$ cat config.mk
export PLATFORM = asap7
export DESIGN_NAME = fifo_feeder
export DESIGN_NICKNAME = d
export VERILOG_FILES = /design/src/rtl/ev20_pkg.sv /design/src/rtl/fifo_occ_tracker.sv /design/src/rtl/fifo_feeder.sv
export SDC_FILE = /design/constraint.sdc
export NUM_CORES = 1
export LEC_CHECK = 0
export BUFFER_PORTS_ARGS = -buffer_cell BUFx4_ASAP7_75t_R
export CORE_ASPECT_RATIO = 0.5
export CORE_UTILIZATION = 40
export CORNER = TC
export CTS_CLUSTER_DIAMETER = 20
export DETAILED_ROUTE_END_ITERATION = 16
export PLACE_DENSITY = 0.61
export SLEW_MARGIN = 10
export SYNTH_ARGS = -nofsm -noshare
export SYNTH_HDL_FRONTEND = slang
export SYNTH_SLANG_ARGS = --single-unit
$ cat constraint.sdc
# times in ps, capacitances in fF
create_clock -name clk -period 200 [get_ports clk]
set_input_delay 40 -clock clk [delete_from_list [all_inputs] [get_ports clk]]
set_output_delay 40 -clock clk [all_outputs]
set_load 1 [all_outputs]
$ cat src/rtl/ev20_pkg.sv
// Shared types and sizing constants for the serial FIFO feeder/consumer pair.
package ev20_pkg;

    typedef enum logic [1:0] {
        INIT,
        IDLE,
        SHIFT
    } state_t;

    localparam int FIFO_DEPTH = 4;
    localparam int WORD_W     = 4;

endpackage

$ cat src/rtl/fifo_occ_tracker.sv
// Mirrors the occupancy of a flagless serial FIFO from its push/pop lines.
// Also raises a sticky error when a pop hits an empty FIFO.
module fifo_occ_tracker
    import ev20_pkg::*;
#(
    parameter int  DEPTH = FIFO_DEPTH,
    localparam int OCC_W = $clog2(DEPTH + 1)
) (
    input  logic             clk,
    input  logic             reset_n,
    input  logic             clear,
    input  logic             push,
    input  logic             pop_mon,
    output logic [OCC_W-1:0] occ,
    output logic [OCC_W-1:0] occ_next,
    output logic             err
);

    // Next occupancy: pops are ignored while the FIFO is held in clear and
    // an illegal pop on an empty FIFO saturates at zero.
    always_comb begin
        occ_next = occ;
        if (clear) begin
            occ_next = '0;
        end else if (push && !pop_mon) begin
            occ_next = occ + OCC_W'(1);
        end else if (!push && pop_mon && (occ != '0)) begin
            occ_next = occ - OCC_W'(1);
        end
    end

    // Occupancy register and sticky pop-on-empty flag.
    always_ff @(posedge clk) begin
        if (!reset_n) begin
            occ <= '0;
            err <= 1'b0;
        end else begin
            occ <= occ_next;
            if (pop_mon && !clear && (occ == '0)) begin
                err <= 1'b1;
            end
        end
    end

endmodule

$ cat src/rtl/fifo_feeder.sv
// Serializes W-bit words LSB first into a DEPTH-bit serial FIFO, never
// pushing into a full FIFO, and owns the FIFO clear line.
//
// state | meaning
// INIT  | clear asserted to empty the FIFO after reset
// IDLE  | ready=1, waiting for load
// SHIFT | word captured, pushing bits as FIFO space allows
module fifo_feeder
    import ev20_pkg::*;
#(
    parameter int  W     = WORD_W,
    parameter int  DEPTH = FIFO_DEPTH,
    localparam int OCC_W = $clog2(DEPTH + 1),
    localparam int CNT_W = $clog2(W + 1)
) (
    input  logic             clk,
    input  logic             reset_n,
    input  logic             load,
    input  logic [W-1:0]     D,
    input  logic             pop_mon,
    output logic             ready,
    output logic             push,
    output logic             I,
    output logic             clear,
    output logic [OCC_W-1:0] occ,
    output logic             err
);

    state_t           state, state_nx;
    logic [W-1:0]     sh, sh_nx;
    logic [CNT_W-1:0] cnt, cnt_nx;
    logic             ready_nx, push_nx, i_nx, clear_nx;
    logic [OCC_W-1:0] occ_next;
    logic             room;

    fifo_occ_tracker #(.DEPTH(DEPTH)) u_occ (
        .clk      (clk),
        .reset_n  (reset_n),
        .clear    (clear),
        .push     (push),
        .pop_mon  (pop_mon),
        .occ      (occ),
        .occ_next (occ_next),
        .err      (err)
    );

    // Space for one more bit once this edge's push and pop have landed.
    assign room = (occ_next < OCC_W'(DEPTH));

    // Next-state and next-output decode; the shift and count only advance
    // on an edge that consumes an issued push.
    always_comb begin
        state_nx = state;
        sh_nx    = sh;
        cnt_nx   = cnt;
        ready_nx = ready;
        push_nx  = 1'b0;
        i_nx     = 1'b0;
        clear_nx = 1'b0;
        case (state)
            INIT: begin
                state_nx = IDLE;
                ready_nx = 1'b1;
            end
            IDLE: begin
                ready_nx = 1'b1;
                if (load) begin
                    sh_nx    = D;
                    cnt_nx   = CNT_W'(W);
                    ready_nx = 1'b0;
                    state_nx = SHIFT;
                    push_nx  = room;
                    i_nx     = room & D[0];
                end
            end
            SHIFT: begin
                if (push) begin
                    sh_nx  = sh >> 1;
                    cnt_nx = cnt - CNT_W'(1);
                end
                if (cnt_nx == '0) begin
                    state_nx = IDLE;
                    ready_nx = 1'b1;
                end else begin
                    push_nx = room;
                    i_nx    = room & sh_nx[0];
                end
            end
            default: begin
                state_nx = INIT;
                clear_nx = 1'b1;
                ready_nx = 1'b0;
            end
        endcase
    end

    // State and registered outputs; reset drops any word in flight.
    always_ff @(posedge clk) begin
        if (!reset_n) begin
            state <= INIT;
            sh    <= '0;
            cnt   <= '0;
            ready <= 1'b0;
            push  <= 1'b0;
            I     <= 1'b0;
            clear <= 1'b1;
        end else begin
            state <= state_nx;
            sh    <= sh_nx;
            cnt   <= cnt_nx;
            ready <= ready_nx;
            push  <= push_nx;
            I     <= i_nx;
            clear <= clear_nx;
        end
    end

endmodule

After elaboration in Yosys (flattened, before gate mapping)
Cells that the tools add are included.
- register bits: 17
- output and inout port bits: 8
- logic and storage cells: 62
- $add $sub $neg: 3
- $lt $le $gt $ge: 1
- equality and inequality tests: 5
- mux-type cells: 24
- bitwise gates (word level): 2
- reduce and logical (&&, ||, !) cells: 17
- operators with widths (kind ; count):
    2-to-1 mux 3 bit ; 6
    2-to-1 mux 4 bit ; 3
    one-hot mux 4 bit (2 select lines) ; 1
    2-to-1 mux 1 bit ; 7
    zero test 3 bit ; 2
    != test 2 bit (second input constant) ; 3
    one-hot mux 2 bit (3 select lines) ; 1
    one-hot mux 3 bit (2 select lines) ; 1
    subtractor 3 x 1 -> 3 bit (second input constant) ; 2
    logical AND 1 bit ; 5
    2-to-1 mux 2 bit ; 2
    one-hot mux 1 bit (2 select lines) ; 2
    AND reduction 2 bit ; 2
    adder 3 x 1 -> 3 bit (second input constant) ; 1
    zero test 1 bit ; 3
    < comparator 3 bit (second input constant) ; 1
    one-hot mux 1 bit (3 select lines) ; 1
    AND reduction 3 bit ; 1
    nonzero test 3 bit ; 1
    OR reduction 3 bit ; 1
    bitwise AND 1 bit ; 2
    equality test 2 x 1 -> 1 bit (second input constant) ; 1
    equality test 2 bit (second input constant) ; 1
    zero test 2 bit ; 1
    nonzero test 2 bit ; 1

Longest topological paths before layout
Gate-level depths: netlist (run 1).
- depth after elaboration: 10
- depth in mapped cells: 5

Modules after synthesis
A second synthesis (run 1) with hierarchy kept.
- cell total of the unflattened synthesis: 110
- area, all modules: 13.632 um2
- by module, submodules not included (module ; instances ; cells each ; area each (um2) ; seq. area each (um2)):
    fifo_feeder ; 1 ; 74 ; 9.404 ; 3.791
    fifo_occ_tracker ; 1 ; 36 ; 4.228 ; 1.166

Worst setup path before layout (run 1)
No wires, ideal clock.
- kind: reg-to-reg
- from: reg push
- to: reg push
- data arrival time: 201.7 ps
- data required time: 181.9 ps
- setup slack: -19.8 ps
- stages on the path, launching flop included: 6
- clock period less this slack: 219.8 ps
- path through: DFFHQNx1 BUFx6f OR5x1 NAND2x1 OA211x2 OA21x2
- longest elaborated chain between the ends: 9
- elaborated cells between the ends (all ways): 14
- ends and longest elaborated chain (item ; line ; RTL):
    start: declaration ; fifo_feeder.sv:22 ; output logic push,
    start signal: assignment ; fifo_feeder.sv:112 ; push <= push_nx;
    zero test 1 bit ; fifo_occ_tracker.sv:27 ; end else if (!push && pop_mon && (occ != '0)) begin
    logical AND 1 bit (2 in a row) ; fifo_occ_tracker.sv:27 ;
    2-to-1 mux 3 bit ; fifo_occ_tracker.sv:27 ;
    2-to-1 mux 3 bit ; fifo_occ_tracker.sv:25 ; end else if (push && !pop_mon) begin
    2-to-1 mux 3 bit ; fifo_occ_tracker.sv:23 ; if (clear) begin
    < comparator 3 bit ; fifo_feeder.sv:48 ; assign room = (occ_next < OCC_W'(DEPTH));
    2-to-1 mux 1 bit, on equally long branches ; fifo_feeder.sv:81, fifo_feeder.sv:67 ;
    one-hot mux 1 bit (2 select lines) * ; fifo_feeder.sv:60 ; case (state)
Every way passes the cells marked *; elsewhere a longest branch is shown, timed or not. The select of a mux whose other input is x is not followed.
A chain may end at the register's enable or synchronous reset.

Worst setup path after layout (run 1)
- from: reg push
- to: reg ready
- longest elaborated chain between the ends: 4
- ends and longest elaborated chain (item ; line ; RTL):
    2-to-1 mux 3 bit ; fifo_feeder.sv:77 ; if (push) begin
    2-to-1 mux 3 bit ; fifo_feeder.sv:60 ;
    zero test 3 bit ; fifo_feeder.sv:81 ; if (cnt_nx == '0) begin
    != test 2 bit (no line) ; - ;
    end signal: assignment ; fifo_feeder.sv:111 ; ready <= ready_nx;
    end: declaration ; fifo_feeder.sv:21 ; output logic ready,
No other way between the ends. The select of a mux whose other input is x is not followed.

==> results of run 1 <==
-- critical path, stage by stage (launching register included) --
cell	delay, ps
DFFHQNx1_ASAP7_75t_R	59
BUFx3_ASAP7_75t_R	26
BUFx6f_ASAP7_75t_R	18
XNOR2x2_ASAP7_75t_R	29
NAND3x1_ASAP7_75t_R	12
AND2x2_ASAP7_75t_R	26
BUFx3_ASAP7_75t_R	21
AOI21x1_ASAP7_75t_R	11
-- metrics by stage --
stage / hold WS, ps / std cells
detailed placement: 53.8 / 166
CTS: 18.4 / 177
global placement: 52.8 / 166
floorplan: 48.0 / 109
global route: 18.1 / 178
finish: 19.0 / 178
-- layout make-up --
type                    count  area, um^2  area share
clock buffers               4       0.292      0.0154
inverters                  14       0.685      0.0362
multi-input cells          70        7.63       0.403
flip-flops and latches     17        4.96       0.262
well taps                  30       0.875      0.0463
repair buffers             43        4.48       0.237
-- metal layers --
| metal | part of all wire | up-vias | global-route usage |
|---|---|---|---|
| M4 | 0.054 | 14 | 0.0170 |
| M7 | 0 | - | 0 |
| M6 | 0 | 0 | 0 |
| M1 | - | 453 | - |
| M2 | 0.43 | 579 | 0.110 |
| M5 | 0.050 | 0 | 0.0249 |
| M3 | 0.47 | 53 | 0.110 |
-- worst max-delay path by stage --
| stage | startpoint | end | slack [ps] | cells past startpoint |
|---|---|---|---|---|
| floorplan | push | push | -20 | 5 |
| global placement | push | push | -5 | 5 |
| detailed placement | push | push | -6 | 5 |
| CTS | push | ready | -13 | 7 |
| global route | push | ready | -19 | 7 |
| finish | push | ready | -13 | 7 |
-- cells in the mapped netlist, types with 4 or more instances --
| library cell | number | area share |
|---|---|---|
| AO21x1_ASAP7_75t_R | 8 | 0.050 |
| AND2x2_ASAP7_75t_R | 7 | 0.044 |
| INVx1_ASAP7_75t_R | 12 | 0.038 |
| AO32x1_ASAP7_75t_R | 4 | 0.034 |
| OA21x2_ASAP7_75t_R | 8 | 0.059 |
| DFFHQNx1_ASAP7_75t_R | 17 | 0.36 |
| NAND2x1_ASAP7_75t_R | 6 | 0.038 |
| AND5x1_ASAP7_75t_R | 4 | 0.034 |
| AND3x1_ASAP7_75t_R | 6 | 0.038 |
-- cell families after synthesis --
| group | after synthesis | synth area share |
|---|---|---|
| xor gates and xnor gates | 4 | 0.0462 |
| DFF | 17 | 0.357 |
| AOI/OAI and AO/OA | 26 | 0.193 |
| and+or+nand+nor | 40 | 0.292 |
| buffers and inverters | 22 | 0.111 |
-- repair_timing --
item                                    in CTS  in global routing
setup buffers                                8                  1
endpoints found under the setup margin      12                 15
pin swaps                                    7                  7
resized for setup                           14                  5
-- state kept, by name, indices dropped and copies added, names as in the netlist --
| name | cells |
|---|---|
| u_occ.err | 1 |
| clear | 1 |
| state | 2 |
| I | 1 |
| ready | 1 |
| u_occ.occ | 3 |
| sh | 4 |
| push | 1 |
| cnt | 3 |
-- power breakdown --
group          internal (mW)  switching [mW]  total (mW)
Sequential             0.104         0.00323       0.108
Combinational         0.0247          0.0179      0.0426
Clock                 0.0204          0.0327      0.0532
==> metrics, run 1 <==
run status=complete, but fails checks; failing checks=negative setup slack; max-cap violations=0; Fillers=~180; cells on worst reg2reg path=7; CTS root buffer=BUFx2_ASAP7_75t_R; asr flop ratio synth=0; CP Capture Type=flop; Mapped Nets=roughly 120; Worst EP required=approximately 230 ps; Hold-fix buffers, CTS=0; flip-flop and latch count after synthesis=17; number of warnings printed during yosys synthesis=1; Max rail drop VDD=about 0.0027 V; tightest slew margin relative to the limit=0.808; min-delay src=reset_n; diodes inserted=0; path class of the lowest-slack min-delay path=input port to flop; M4 wire length=around 14 um; clock slew at reported path FFs=between 30 and 40 ps; summed area of non-filler cells in the final layout=roughly 19 um^2; Area growth syn-to-layout=36.2%; cell area after placement=around 17 um^2; clock buffer count from CTS=3; buffer depth of the longest clock path=2; Overflow after GRT=0; RD Place Congestion=approximately 0.52; TritonCTS clock tree=built; count of pins on the block boundary=16; Initial Util=0.415; maximum clock frequency=about 4700 MHz; worst reg2reg endpoint=ready; Post-synth top flop=DFFHQNx1_ASAP7_75t_R; Post-Synthesis Mean Instance Area=0.127 um^2; number of stages on the worst hold path=2; crit path setup slack, layout=-13.3 ps; share of the core filled with cells=0.565; standby leakage power=21.4 nW; Final min period=between 200 and 250 ps; reg-to-reg setup timing slack=-13 ps; deepest level of the CTS H-tree=1; GRT Total Usage=0.0536; maximum fanout along the worst path=3; overall routed net length=about 260 um; M3 wire length=about 120 um; endpoint arrival time on the critical path=around 250 ps; placeable core region=around 33 um^2; layout net count=between 150 and 200; worst slew pin tran=61.4 ps; post-synthesis instance area=~14 um^2; origin of the critical flop-to-flop path=push; average detailed-routed wire length per instance=approximately 1.4 um; vias per std cell=6.17; unrepaired setup endpoints after global routing=true; max-slew violation total from the final report=0; wire length of the first global-routing pass=between 400 and 500 um; vias in the first global route=a little over 1000; number of detailed-routing iterations run before antenna repair=2; Setup Skew=slightly above 3 ps; post-route M2 wirelength=~110 um; Hold Path Sink=clear; clock sinks=17; Place WS=-5.99 ps; die width=~10 um; number of unique standard cell types used by synthesis=28; number of DRC markers after the initial detailed-route iteration=47; Post-DRT Antenna Nets=0; Gate Count Post-Synth=~110; DPL Wire Length=between 150 and 200 um; die span in y=6.17 um; most frequent cells in the layout=BUFx3_ASAP7_75t_R (22), DFFHQNx1_ASAP7_75t_R (17), BUFx4_ASAP7_75t_R (11); startpoint type of the worst setup path=flop; pin count of the biggest net entering global routing=17; Crit Path Class=flop to flop; later-pin clock latency in the skew report=around 45 ps; sequential element share of the synthesized area=0.357; count of vias placed by the detailed router=~1100; final count of hold timing violations=0; standard-cell row count=15; most frequent standard cell in the layout excluding fill and tap cells=BUFx3_ASAP7_75t_R; total power=0.203 mW; DRC violations left=0; total setup violations reported at the end of the flow=12; Power Dens Cells=about 11000 nW/um^2; proportion of layout cells with a drive suffix above 1=0.520; final worst-path cycle share=1.07; Die Footprint=approximately 64 um^2; count of input and output buffers=15; Post-Route Setup TNS=-107 ps
No activity file was read; power rests on OpenSTA's default activity.
==> run 2, diff against run 1 <==
--- a/config.mk
+++ b/config.mk
@@ -11,7 +11,7 @@
 export CORNER = TC
 export CTS_CLUSTER_DIAMETER = 20
 export DETAILED_ROUTE_END_ITERATION = 16
-export PLACE_DENSITY = 0.61
+export PLACE_DENSITY = 0.59
 export SLEW_MARGIN = 10
 export SYNTH_ARGS = -nofsm -noshare
 export SYNTH_HDL_FRONTEND = slang
==> constraint.sdc (replaced) <==
# times in ps, capacitances in fF
create_clock -name clk -period 220 [get_ports clk]
set_input_delay 44 -clock clk [delete_from_list [all_inputs] [get_ports clk]]
set_output_delay 44 -clock clk [all_outputs]
set_load 1 [all_outputs]
==> metrics, run 2 (synthesized netlist as in run 1, its figures left out) <==
worst setup path startpoint=u_occ.occ[1]; gate family responsible for the most delay along the worst path=flip-flops; diodes inserted=0; die width=10.3 um; count of input and output buffers=15; max-slew violation total from the final report=0; vias per std cell=5.90; delay contributed by the slowest stage of the critical path=a little over 60 ps; area used by sequential logic in the layout=4.96 um^2; biggest regs=sh (4), cnt (3), u_occ.occ (3); RD Place Congestion=~0.52; total setup violations reported at the end of the flow=0; cells traversed along the worst timing path=BUFx6f, INVx1, BUFx4; Area growth syn-to-layout=24.8%; buffer depth of the longest clock path=2; TritonCTS clock tree=built; maximum clock frequency=4680 MHz; cell area after placement=16.3 um^2; placeable core region=33.5 um^2; average detailed-routed wire length per instance=1.46 um; path class of the lowest-slack min-delay path=input port to flop; endpoint of the most critical setup path=occ[1]; tightest slew margin relative to the limit=0.817; max-cap violations=0; die span in y=roughly 6.2 um; CP max stage cell=DFFHQNx1_ASAP7_75t_R; Worst EP required=176 ps; largest reg by FF count=sh; endpoint arrival time on the critical path=between 150 and 200 ps; reg-to-reg setup timing slack=8 ps; CP Capture Type=primary output; later-pin clock latency in the skew report=around 45 ps; DPL Wire Length=approximately 170 um; Initial Util=0.415; Fillers=~190; Setup Skew=about 3.8 ps; final worst-path cycle share=0.970; DRC violations left=0; number of DRC markers after the initial detailed-route iteration=15; worst reg2reg endpoint=push; cells on worst reg2reg path=5; cell count along the critical path=3; clock sinks=17; CTS root buffer=BUFx2_ASAP7_75t_R; clock slew at reported path FFs=approximately 32 ps; standby leakage power=approximately 18 nW; Overflow after GRT=0; layout net count=around 140; worst slew pin tran=between 50 and 60 ps; critical path buffer and inverter count=3; count of pins on the block boundary=16; proportion of layout cells with a drive suffix above 1=0.437; clock buffer count from CTS=3; unrepaired setup endpoints after global routing=false; Final min period=between 200 and 250 ps; deepest level of the CTS H-tree=1; Post-Route Setup TNS=0 ps; startpoint type of the worst setup path=flop; Die Footprint=63.7 um^2; most frequent cells in the layout=DFFHQNx1_ASAP7_75t_R (17), BUFx4_ASAP7_75t_R (14), INVx1_ASAP7_75t_R (12); vias in the first global route=895; most frequent standard cell in the layout excluding fill and tap cells=DFFHQNx1_ASAP7_75t_R; GRT Total Usage=0.0487; Max rail drop VDD=0.00275 V; Crit Path Class=flop to primary output; standard-cell row count=15; summed area of non-filler cells in the final layout=between 15 and 20 um^2; Post-DRT Antenna Nets=0; count of vias placed by the detailed router=between 900 and 1000; area taken by multi-input logic gates=~7.4 um^2; pin count of the biggest net entering global routing=17; overall routed net length=~240 um; final count of hold timing violations=0; wire length of the first global-routing pass=between 300 and 400 um; Power Dens Cells=about 11000 nW/um^2; origin of the critical flop-to-flop path=u_occ.occ[1]; max reg flops=4; run status=completed; number of detailed-routing iterations run before antenna repair=3; maximum fanout along the worst path=7
[run 2: changes by cell type in the layout (fill, tap and decap cells not counted), moves of 3 or more]
cell / previous run / this run
BUFx4_ASAP7_75t_R: 11 / 14
INVx1_ASAP7_75t_R: 9 / 12
INVx2_ASAP7_75t_R: 5 / 1
BUFx3_ASAP7_75t_R: 22 / 11
BUFx6f_ASAP7_75t_R: 9 / 3
[run 2: routing by layer]
layer	global-route usage	vias up	wire [um]
M5	0.0139	0	7
M7	0	-	0
M3	0.0881	40	105
M1	-	428	-
M6	0	0	0
M4	0.0264	9	15
M2	0.109	497	112
[run 2: how the worst min path moves through the flow]
stage                  to  depth (start not counted)  slack, ps  startpoint
finish              clear                          2         23     reset_n
global route        clear                          2         21     reset_n
CTS                 clear                          2         22     reset_n
detailed placement  ready                          1         53       ready
global placement    ready                          1         54       ready
floorplan           ready                          1         52       ready
[run 2: stage by stage]
step | setup WS, ps | util | hold WS [ps] | cells | total power, mW
floorplan | 0.165 | - | 51.6 | 109 | 0.125
global placement | 10.1 | 0.486 | 53.9 | 154 | 0.134
detailed placement | 9.83 | 0.486 | 53.5 | 154 | 0.134
CTS | 0.862 | 0.509 | 21.7 | 162 | 0.195
global route | 0.339 | 0.518 | 21.4 | 165 | 0.200
finish | 6.52 | 0.518 | 22.7 | 165 | 0.195
[run 2: where the power goes]
group	leakage [nW]	switching, mW	total [mW]	internal [mW]
registers	3.78	0.00342	0.0983	0.0949
clock network	0.512	0.0303	0.0634	0.0331
logic	13.7	0.0146	0.0331	0.0185
[run 2: worst reg2reg max path, stage by stage, from the launching register on]
cell,delay (ps)
DFFHQNx1_ASAP7_75t_R,62
BUFx3_ASAP7_75t_R,25
OR5x1_ASAP7_75t_R,51
NAND2x1_ASAP7_75t_R,14
OA211x2_ASAP7_75t_R,30
OA21x2_ASAP7_75t_R,22
[run 2: layout make-up]
type                       count  area share
inverter                      14      0.0387
sequential                    17       0.286
tap                           30      0.0505
multi-input combinational     70       0.426
timing repair buffer          30       0.174
clock buffer                   4      0.0244
[run 2: repair_timing]
action,4_1_cts,5_1_grt
hold endpoints to repair,0,0
hold buffers,0,0
setup buffers,4,2
resized for setup,0,3
endpoints found under the setup margin,2,2
gates cloned,0,1
